--- src/rtl/alu_share_arbiter.sv ---
// Round-robin front end that shares one combinational ALU between two requesters.
// The winner's operands are registered, the ALU result is captured one cycle later,
// and the result is returned on a valid/ready response channel tagged with the winner.
module alu_share_arbiter #(
    parameter int unsigned NREQ  = 2,
    parameter int unsigned CNT_W = 16
) (
    input  logic               clk,
    input  logic               rst_n,
    input  logic [NREQ-1:0]    req_valid,
    output logic [NREQ-1:0]    req_ready,
    input  logic [32*NREQ-1:0] req_a,
    input  logic [32*NREQ-1:0] req_b,
    input  logic [4*NREQ-1:0]  req_op,
    input  logic [5*NREQ-1:0]  req_shamt,
    output logic [31:0]        alu_a,
    output logic [31:0]        alu_b,
    output logic [3:0]         alu_op,
    output logic [4:0]         alu_shamt,
    input  logic [31:0]        alu_result,
    input  logic               alu_zero,
    output logic               rsp_valid,
    input  logic               rsp_ready,
    output logic               rsp_id,
    output logic [31:0]        rsp_result,
    output logic               rsp_zero,
    output logic               rsp_err,
    output logic               busy,
    output logic [CNT_W-1:0]   op_count
);

    typedef enum logic [1:0] {StIdle, StExec, StResp} state_e;

    state_e             state_q, state_d;
    logic               last_grant_q, last_grant_d;
    logic [31:0]        a_q, a_d;
    logic [31:0]        b_q, b_d;
    logic [3:0]         op_q, op_d;
    logic [4:0]         shamt_q, shamt_d;
    logic               rsp_valid_q, rsp_valid_d;
    logic               rsp_id_q, rsp_id_d;
    logic [31:0]        rsp_result_q, rsp_result_d;
    logic               rsp_zero_q, rsp_zero_d;
    logic               rsp_err_q, rsp_err_d;
    logic [CNT_W-1:0]   op_count_q, op_count_d;

    logic               win_vld;
    logic               win_id;
    logic               other_id;
    logic [3:0]         shamt_base;
    logic               op_legal;

    // Round-robin pick: the requester not granted last time has priority.
    always_comb begin
        other_id = ~last_grant_q;
        win_vld  = 1'b0;
        win_id   = last_grant_q;
        if (req_valid[other_id]) begin
            win_vld = 1'b1;
            win_id  = other_id;
        end else if (req_valid[last_grant_q]) begin
            win_vld = 1'b1;
            win_id  = last_grant_q;
        end
        shamt_base = win_id ? 4'd5 : 4'd0;
    end

    // Op codes the ALU actually implements; anything else returns an error response.
    always_comb begin
        unique case (op_q)
            4'b0000, 4'b0001, 4'b0010, 4'b0110, 4'b0100, 4'b0101: op_legal = 1'b1;
            default:                                              op_legal = 1'b0;
        endcase
    end

    // Next-state and accept logic for the IDLE -> EXEC -> RESP sequence.
    always_comb begin
        state_d      = state_q;
        last_grant_d = last_grant_q;
        a_d          = a_q;
        b_d          = b_q;
        op_d         = op_q;
        shamt_d      = shamt_q;
        rsp_valid_d  = rsp_valid_q;
        rsp_id_d     = rsp_id_q;
        rsp_result_d = rsp_result_q;
        rsp_zero_d   = rsp_zero_q;
        rsp_err_d    = rsp_err_q;
        op_count_d   = op_count_q;
        req_ready    = '0;
        unique case (state_q)
            StIdle: begin
                if (win_vld) begin
                    req_ready[win_id] = 1'b1;
                    a_d               = req_a[{win_id, 5'd0} +: 32];
                    b_d               = req_b[{win_id, 5'd0} +: 32];
                    op_d              = req_op[{win_id, 2'd0} +: 4];
                    shamt_d           = req_shamt[shamt_base +: 5];
                    last_grant_d      = win_id;
                    rsp_id_d          = win_id;
                    state_d           = StExec;
                end
            end
            StExec: begin
                rsp_valid_d = 1'b1;
                // Illegal ops leave alu_result undefined, so never capture it.
                if (op_legal) begin
                    rsp_result_d = alu_result;
                    rsp_zero_d   = alu_zero;
                    rsp_err_d    = 1'b0;
                end else begin
                    rsp_result_d = '0;
                    rsp_zero_d   = 1'b0;
                    rsp_err_d    = 1'b1;
                end
                state_d = StResp;
            end
            StResp: begin
                if (rsp_ready) begin
                    rsp_valid_d = 1'b0;
                    rsp_err_d   = 1'b0;
                    op_count_d  = op_count_q + CNT_W'(1);
                    state_d     = StIdle;
                end
            end
            default: state_d = StIdle;
        endcase
    end

    // State and datapath registers; reset drops any transaction in flight.
    always_ff @(posedge clk or negedge rst_n) begin
        if (!rst_n) begin
            state_q      <= StIdle;
            last_grant_q <= 1'b1;
            a_q          <= '0;
            b_q          <= '0;
            op_q         <= '0;
            shamt_q      <= '0;
            rsp_valid_q  <= 1'b0;
            rsp_id_q     <= 1'b0;
            rsp_result_q <= '0;
            rsp_zero_q   <= 1'b0;
            rsp_err_q    <= 1'b0;
            op_count_q   <= '0;
        end else begin
            state_q      <= state_d;
            last_grant_q <= last_grant_d;
            a_q          <= a_d;
            b_q          <= b_d;
            op_q         <= op_d;
            shamt_q      <= shamt_d;
            rsp_valid_q  <= rsp_valid_d;
            rsp_id_q     <= rsp_id_d;
            rsp_result_q <= rsp_result_d;
            rsp_zero_q   <= rsp_zero_d;
            rsp_err_q    <= rsp_err_d;
            op_count_q   <= op_count_d;
        end
    end

    assign alu_a      = a_q;
    assign alu_b      = b_q;
    assign alu_op     = op_q;
    assign alu_shamt  = shamt_q;
    assign rsp_valid  = rsp_valid_q;
    assign rsp_id     = rsp_id_q;
    assign rsp_result = rsp_result_q;
    assign rsp_zero   = rsp_zero_q;
    assign rsp_err    = rsp_err_q;
    assign busy       = (state_q != StIdle);
    assign op_count   = op_count_q;

endmodule

--- config.mk ---
export PLATFORM = asap7
export DESIGN_NAME = alu_share_arbiter
export DESIGN_NICKNAME = d
export VERILOG_FILES = /design/src/rtl/alu_share_arbiter.sv
export SDC_FILE = /design/constraint.sdc
export NUM_CORES = 1
export LEC_CHECK = 0
export ABC_AREA = 1
export ABC_CLOCK_PERIOD_IN_PS = 400
export BUFFER_PORTS_ARGS = -buffer_cell BUFx4_ASAP7_75t_R
export CORE_UTILIZATION = 50
export CORNER = TC
export DETAILED_ROUTE_END_ITERATION = 8
export PLACE_DENSITY = 0.87
export SLEW_MARGIN = 15
export SYNTH_ARGS = -nofsm -noshare
export SYNTH_HDL_FRONTEND = slang
export SYNTH_SLANG_ARGS = --single-unit
--- constraint.sdc ---
# times in ps, capacitances in fF
create_clock -name clk -period 400 [get_ports clk]
set_input_delay 80 -clock clk [delete_from_list [all_inputs] [get_ports clk]]
set_output_delay 80 -clock clk [all_outputs]
set_load 0.5 [all_outputs]
==> metrics.txt, run 1 <==
first-pass GRT wire length 3760 um; top cells by area, synth DFFASRHQNx1 (48%), INVx1 (9.0%), OAI21x1 (8.7%); first-pass iteration count of the detailed router 4; share of cells above drive strength 1 32.5%; crit share post-route 92.0%; Total GRT Usage between 10 and 15%; Fin. Hold Viols 0; Clock power frac 17.4%; Comb pwr share 52.0%; Via Count 7855; mapped cell area between 100 and 150 um^2; switch share 38.0%; drt drc 0; CTS Buf Count 17; Crit path required time ~320 ps; drt initial violations roughly 170; die height 16.2 um; Routed Antenna Nets 0; largest net degree at the start of global routing 71; # fillers about 1000; dpl hpwl 1870 um; Port Buffers just over 300; Synth cell types 23; Tightest Pin Transition 210 ps; WL final 2360 um; GRT overflow 0; TritonCTS clock tree done; most frequent cells in the layout BUFx4 (312), INVx1 (206), DFFASRHQNx1 (128), TIEHIx1 (128), NAND2x1 (88); core area 199 um^2; DR vias/cell 6.06; maxcap violations 0; clk buf depth 2; cells after synthesis between 700 and 800; Leak 107 nW; Avg WL per Cell 1.82 um; initial core utilization 50.7%; RSZ-0062 raised after global routing false; status finished clean; Reg power frac 30.6%; CP startpoint kind flip-flop; # nets final 1363; worst-path fanout max 4; HP Class input pin to asynchronous set/reset pin; worst-skew pair later-pin latency 82 ps; dominant cell type by area after synthesis DFFASRHQNx1; # IOs 312; Worst Skew 5.18 ps; Sink Count 128; Reg2Reg Depth 7; Die Wd 16.2 um; r2r setup slk 90 ps; crit path capture type output pin; number of global-route vias before repair 7558; Core Rows 52; Crit Path Category flip-flop to output pin; H-tree levels 4; fmax 2720 MHz; Synth top area share 48.2%; Yosys reg bits 128; Internal Pwr Total 0.00135 W; Peak VDD IR 4.51 mV; worst reg2reg startpoint state_q[0]$_DFFE_PN0P_; setup bufs post-CTS 0; slew margin rel. 34.5%; Crit path arrival time around 290 ps; Post-CTS Hold Buffers 0; antenna fix cells 0; net load switching power 0.000829 W; Layout Area Growth over Synthesis 43.3%; setup tns final 0 ps; sequential area share after synthesis 48.2%; Critical R2R Capture alu_b[29]$_DFFE_PN0P_; number of synthesis warnings 1; area of the die 262 um^2; Clk Tree Root Cell BUFx4; syn avg cell area 0.135 um^2; PostCTS Resize Cnt 0; final setup vio count 0; CTS clk-pin slew, worst paths 16 ps; Final Critical Period 368 ps; power density over cell area 15100 nW/um^2; max-slew violation count 0; Hold Slack between 15 and 20 ps; commonest non-fill, non-tap cell in the layout BUFx4; gp weighted congestion approximately 0.56
[cell usage after synthesis (all sizes together)]
| cell | number |
|---|---|
| AO21 | 44 |
| OA21 | 2 |
| OR3 | 1 |
| AOI21 | 37 |
| AND2 | 10 |
| DFFASRHQN | 128 |
| INV | 209 |
| AND3 | 35 |
| XOR2 | 10 |
| OAI21 | 75 |
| NAND3 | 7 |
| OAI22 | 33 |
| NAND2 | 93 |
| NOR2 | 20 |
| NOR3 | 4 |
| BUF | 36 |
| TIEHI | 1 |
[logic make-up (layout without fill, tap and decap cells)]
logic type / after synthesis / after routing / synth area share (%)
flops: 128 / 128 / 48.2
xor+xnor: 10 / 10 / 1.59
compound gates: 191 / 191 / 21.8
buf+inv: 245 / 565 / 12.5
simple gates: 170 / 170 / 15.9
other cells: 1 / 128 / 0.0434
[state kept, by name (all words and copies together), names as in the netlist]
signal        count
alu_op            4
last_grant_q      1
alu_b            32
state_q           2
op_count         16
rsp_zero          1
alu_shamt         5
rsp_id            1
rsp_valid         1
alu_a            32
rsp_result       32
rsp_err           1
[critical path, stage by stage, from the launching register on]
cell         delay (ps)
DFFASRHQNx1          85
NAND2x2              30
NOR2x2               27
NAND2x1              19
INVx1                13
BUFx4                28
[final cells by class]
type                       instances  area, um^2  share of cell area [%]
inverter                         209        9.21                    6.38
multi-input combinational        371        39.6                    27.4
clock buffer                      18        3.57                    2.47
clock inverter                    14        1.52                    1.05
tap                              104        3.03                    2.10
timing repair buffer             324        33.3                    23.1
tie                              128        5.60                    3.88
sequential                       128        48.5                    33.6
[how the worst max path moves through the flow]
| stage | from | end | slack, ps |
|---|---|---|---|
| 6_report | state_q[0]$_DFFE_PN0P_ | req_ready[1] | 32 |
| 5_1_grt | state_q[0]$_DFFE_PN0P_ | req_ready[1] | 20 |
| 4_1_cts | state_q[0]$_DFFE_PN0P_ | req_ready[1] | 30 |
| 3_5_place_dp | req_valid[0] | alu_b[23]$_DFFE_PN0P_ | 89 |
| 3_3_place_gp | req_valid[0] | alu_a[2]$_DFFE_PN0P_ | 95 |
| 2_1_floorplan | req_valid[1] | req_ready[0] | 102 |
[through the flow]
step	setup WS, ps	std cells	utilization, %	total power (W)	instance area [um^2]
after floorplan	102	872	-	0.00143	106
after global placement	95.3	1264	70.1	0.00180	139
after detailed placement	89.0	1264	70.1	0.00182	139
after CTS	30.2	1296	72.7	0.00220	144
after global routing	20.1	1296	72.7	0.00227	144
final	31.8	1296	72.7	0.00218	144
[power groups by stage]
stage / clock, W / combinational (W) / sequential (W)
after global placement: 0 / 0.00113 / 0.000674
after detailed placement: 0 / 0.00114 / 0.000677
after CTS: 0.000383 / 0.00114 / 0.000670
final: 0.000381 / 0.00113 / 0.000668
after floorplan: 0 / 0.000763 / 0.000668
after global routing: 0.000395 / 0.00120 / 0.000677
[routing by layer]
layer	routed length (um)	part of all wire, %	vias to the layer above	track usage (%)
M2	768	33	4046	23.8
M6	0	0	0	0
M7	0	0	-	0
M3	1060	45	598	20.0
M4	339	14	200	5.80
M5	196	8.3	0	5.60
M1	-	-	3011	-
No activity file was read; power rests on OpenSTA's default activity.
==> run 2, diff against run 1 <==
--- a/config.mk
+++ b/config.mk
@@ -10,8 +10,10 @@
 export BUFFER_PORTS_ARGS = -buffer_cell BUFx4_ASAP7_75t_R
 export CORE_UTILIZATION = 50
 export CORNER = TC
+export CTS_BUF_LIST = BUFx8_ASAP7_75t_R
 export DETAILED_ROUTE_END_ITERATION = 8
 export PLACE_DENSITY = 0.87
+export SKIP_LAST_GASP = 1
 export SLEW_MARGIN = 15
 export SYNTH_ARGS = -nofsm -noshare
 export SYNTH_HDL_FRONTEND = slang
==> run 2 against run 1 <==
  * Register-to-register slack hardly changed
  * First-iteration DRC count down 15%
  * Setup slack better by 19 ps
  * Hold slack better by 20 ps
  * Flip-flop and latch count unchanged
  * Critical path depth is the same
  * Fmax rose by 5.3%
  * Sequential share of layout area rose by 0.13 points
  * Via count fell by 0.61%
  * Critical path type unchanged
  * Critical endpoint unchanged
  * Largest power group unchanged
==> metrics.txt, run 2 (same netlist as run 1, synthesis figures left out) <==
# nets final 1363; Tightest Pin Transition 209 ps; Total GRT Usage roughly 11%; Peak VDD IR approximately 5 mV; Leak around 110 nW; RSZ-0062 raised after global routing false; most frequent cells in the layout BUFx4 (311), INVx1 (206), DFFASRHQNx1 (128), TIEHIx1 (128), NAND2x1 (88); r2r setup slk 89 ps; worst path bufs/invs 2; slew margin rel. 34.5%; Critical R2R Capture alu_a[8]$_DFFE_PN0P_; worst-skew pair later-pin latency between 60 and 70 ps; Fin. Hold Viols 0; Worst path max stage delay 86 ps; core area 199 um^2; Internal Pwr Total 0.00131 W; Routed Antenna Nets 0; CTS Buf Count 17; Clock power frac 15.5%; crit share post-route 87.4%; Worst Skew approximately 4.5 ps; setup tns final 0 ps; Sink Count 128; number of global-route vias before repair 7572; CTS clk-pin slew, worst paths 17 ps; initial core utilization 50.7%; GRT overflow 0; status finished clean; dpl hpwl 1870 um; total power draw 0.00213 W; WL final 2350 um; H-tree levels 4; net load switching power 0.000821 W; Crit Path Category flip-flop to output pin; drt drc 0; DR vias/cell 6.02; Clk Tree Root Cell BUFx8; Hold Slack between 30 and 40 ps; TritonCTS clock tree done; setup slack at placement 89.0 ps; Core Rows 52; commonest non-fill, non-tap cell in the layout BUFx4; share of cells above drive strength 1 32.5%; largest net degree at the start of global routing 71; HP Class input pin to asynchronous set/reset pin; antenna fix cells 0; Crit path arrival time 270 ps; maxcap violations 0; final setup vio count 0; die height 16.2 um; Reg2Reg Depth 7; CP startpoint kind flip-flop; CP max-delay cell DFFASRHQNx1; area post-placement 139 um^2; Post-CTS Hold Buffers 0; Crit path required time ~320 ps; CP top delay family flip-flops; fmax 2860 MHz; Via Count 7807; Final Critical Period ~350 ps; crit path capture type output pin; gp weighted congestion roughly 0.56; first-pass iteration count of the detailed router 4; first-pass GRT wire length 3770 um; Comb pwr share 53.2%; Avg WL per Cell 1.82 um; area of the die 262 um^2; PostCTS Resize Cnt 0; # IOs 312; Design Area, Final 144 um^2; Die Wd between 15 and 20 um; worst-path fanout max 4; critical path, cell by cell NAND2x2 > NOR2x2 > NAND2x1 > INVx1 > BUFx4; Layout Area Growth over Synthesis 42.7%; clk buf depth 2; Port Buffers around 310; worst reg2reg startpoint state_q[0]$_DFFE_PN0P_; max-slew violation count 0; setup bufs post-CTS 0; power density over cell area 14800 nW/um^2; Final WS setup about 50 ps; drt initial violations 146; Reg power frac 31.3%; switch share 38.5%
-- run 2: changes by cell type in the layout (fill, tap and decap cells not counted) --
| cell | change |
|---|---|
| BUFx10 | -17 |
| BUFx4 | -1 |
| BUFx8 | +17 |
| INVx2 | +1 |
-- run 2: per-stage QoR --
stage | instances | util [%]
5_1_grt | 1296 | 72.4
2_1_floorplan | 872 | -
3_5_place_dp | 1264 | 70.1
3_3_place_gp | 1264 | 70.1
4_1_cts | 1296 | 72.4
6_report | 1296 | 72.4
-- run 2: layer usage --
metal / GRT usage [%] / up-vias / wire, um
M1: - / 3011 / -
M6: 0 / 0 / 0
M2: 23.9 / 3999 / 774
M7: 0 / - / 0
M4: 5.86 / 207 / 329
M5: 5.69 / 0 / 203
M3: 20.0 / 590 / 1050
-- run 2: worst max-delay path by stage --
| stage | startpoint | to | slack [ps] | cells after the start |
|---|---|---|---|---|
| 6_report | state_q[0]$_DFFE_PN0P_ | req_ready[1] | 50 | 5 |
| 2_1_floorplan | req_valid[1] | req_ready[0] | 102 | 7 |
| 4_1_cts | state_q[0]$_DFFE_PN0P_ | req_ready[1] | 50 | 5 |
| 3_3_place_gp | req_valid[0] | alu_a[2]$_DFFE_PN0P_ | 95 | 8 |
| 3_5_place_dp | req_valid[0] | alu_b[23]$_DFFE_PN0P_ | 89 | 8 |
| 5_1_grt | state_q[0]$_DFFE_PN0P_ | req_ready[1] | 42 | 5 |
-- run 2: power by group through the flow --
stage	registers, W	logic [W]	clock network, W
after global placement	0.000674	0.00113	0
after CTS	0.000669	0.00114	0.000335
after global routing	0.000676	0.00120	0.000348
after floorplan	0.000668	0.000763	0
final	0.000668	0.00113	0.000332
after detailed placement	0.000677	0.00114	0
-- run 2: worst register-to-register path, stage delays in order, from the launching register on --
cell	delay, ps
DFFASRHQNx1	86
NAND2x2	32
NOR2x2	27
INVx4	44
BUFx6f	47
NAND2x1	26
OAI21x1	10
AO21x1	21
-- run 2: cell type report --
class	count	area, um^2
fill	1012	54.8
clock inverter	15	1.57
tie	128	5.60
multi-input combinational	371	39.6
sequential	128	48.5
tap	104	3.03
timing repair buffer	324	33.3
inverter	209	9.21
clock buffer	17	2.97
==> run 3, diff against run 2 <==
--- a/config.mk
+++ b/config.mk
@@ -8,11 +8,11 @@
 export ABC_AREA = 1
 export ABC_CLOCK_PERIOD_IN_PS = 400
 export BUFFER_PORTS_ARGS = -buffer_cell BUFx4_ASAP7_75t_R
-export CORE_UTILIZATION = 50
+export CORE_UTILIZATION = 45
 export CORNER = TC
 export CTS_BUF_LIST = BUFx8_ASAP7_75t_R
 export DETAILED_ROUTE_END_ITERATION = 8
-export PLACE_DENSITY = 0.87
+export PLACE_DENSITY = 0.8
 export SKIP_LAST_GASP = 1
 export SLEW_MARGIN = 15
 export SYNTH_ARGS = -nofsm -noshare
==> run 3 against run 2 <==
  * Critical path type unchanged
  * Design area about the same
  * Via count down 0.53%
  * Count of clock-buffer cells in the layout increased by 1
  * Total power down 0.24%
==> metrics.txt, run 3 (same netlist as run 1, synthesis figures left out) <==
CP top delay family flip-flops; Final WS setup 51.6 ps; Die Wd 17.0 um; Final Util 64.9%; Layout Area Growth over Synthesis 42.6%; drt drc 0; DR vias/cell 5.96; Worst Skew 4.61 ps; Sink Count about 130; initial core utilization 45.5%; drt initial violations approximately 160; CTS Buf Count 17; Hold Slack 26.5 ps; WL final between 2000 and 2500 um; Port Buffers roughly 310; core area 221 um^2; share of cells above drive strength 1 32.5%; largest net degree at the start of global routing between 50 and 60; setup bufs post-CTS 0; final setup vio count 0; worst-skew pair later-pin latency between 60 and 70 ps; power density over cell area roughly 15000 nW/um^2; GRT overflow 0; Crit. Startpoint last_grant_q$_DFFE_PN1P_; Total GRT Usage about a tenth; number of global-route vias before repair 7669; die height 17.0 um; worst path bufs/invs 3; setup slack at placement 75.7 ps; setup tns final 0 ps; worst reg2reg startpoint last_grant_q$_DFFE_PN1P_; dpl hpwl 1890 um; maxcap violations 0; # IOs 312; # nets final 1364; CP max-delay cell DFFASRHQNx1; HP Class input pin to asynchronous set/reset pin; slew margin rel. roughly half; first-pass iteration count of the detailed router 3; Avg WL per Cell about 1.9 um; H-tree levels 4; Tightest Pin Transition 166 ps; fmax 2870 MHz; Clk Tree Root Cell BUFx8; critical path, cell by cell INVx2 > NAND2x2 > AND2x2 > NAND2x1 > INVx1 > BUFx4; most frequent cells in the layout BUFx4 (311), INVx1 (206), DFFASRHQNx1 (128), TIEHIx1 (128), NAND2x1 (88); Post-CTS Hold Buffers 0; crit share post-route 87.1%; max-slew violation count 0; first-pass GRT wire length 3770 um; Via Count 7766; status finished clean; Core Rows 55; commonest non-fill, non-tap cell in the layout BUFx4; Crit path required time 320 ps; Crit Path Category flip-flop to output pin; Routed Antenna Nets 0; Design Area, Final between 100 and 150 um^2; RSZ-0062 raised after global routing false; CTS clk-pin slew, worst paths 16 ps; antenna fix cells 0; Leak around 110 nW; Worst path max stage delay 74 ps; Peak VDD IR between 4 and 5 mV; TritonCTS clock tree done; CP startpoint kind flip-flop; PostCTS Resize Cnt 0; Fin. Hold Viols 0; crit path capture type output pin; clk buf depth 2; area post-placement 139 um^2; gp weighted congestion roughly 0.54; Crit path arrival time 268 ps; area of the die 288 um^2; worst-path fanout max 16; Final Critical Period 348 ps
[run 3: routing by layer]
layer / up-vias / wire, um / GRT usage (%)
M1: 3012 / - / -
M2: 4015 / 804 / 22.1
M3: 527 / 1080 / 18.8
M4: 212 / 326 / 5.46
M5: 0 / 206 / 4.74
M6: 0 / 0 / 0
M7: - / 0 / 0
[run 3: cell type report]
class,instances,area [um^2]
inverter,209,9.21
tie,128,5.60
multi-input combinational,371,39.6
timing repair buffer,325,33.4
tap,110,3.21
fill,1174,77.6
sequential,128,48.5
clock buffer,18,3.15
clock inverter,13,1.09
[run 3: path summary, 6_finish.rpt]
path	endpoint	slack (ps)	cells past startpoint
worst min-delay path	alu_b[30]$_DFFE_PN0P_	27	1
worst min register to register	rsp_result[21]$_DFFE_PN0P_	57	1
max in group asynchronous	op_count[6]$_DFFE_PN0P_	239	2
min in group clk	rsp_result[30]$_DFFE_PN0P_	41	3
worst max register to register	alu_a[16]$_DFFE_PN0P_	94	7
worst max-delay path	req_ready[1]	52	6
[run 3: report_power, final]
part / internal, W / switching [W] / leakage, nW / total, W
combinational: 0.000561 / 0.000575 / 78.8 / 0.00114
clock: 0.000167 / 0.000159 / 5.55 / 0.000325
sequential: 0.000591 / 0.0000766 / 21.6 / 0.000668
total: 0.00132 / 0.000810 / 106 / 0.00213
[run 3: worst reg2reg max path: stages (launching register included)]
cell and delay, ps:
DFFASRHQNx1 74, INVx2 21, NAND2x2 28, NAND2x2 27
NAND2x2 11, BUFx3 50, OAI21x1 54, AO21x1 22
[run 3: per-stage QoR]
stage | total power (W) | std cells
final | 0.00213 | 1302
after global routing | 0.00221 | 1302
after CTS | 0.00215 | 1302
after detailed placement | 0.00182 | 1271
after global placement | 0.00181 | 1271
after floorplan | 0.00143 | 872
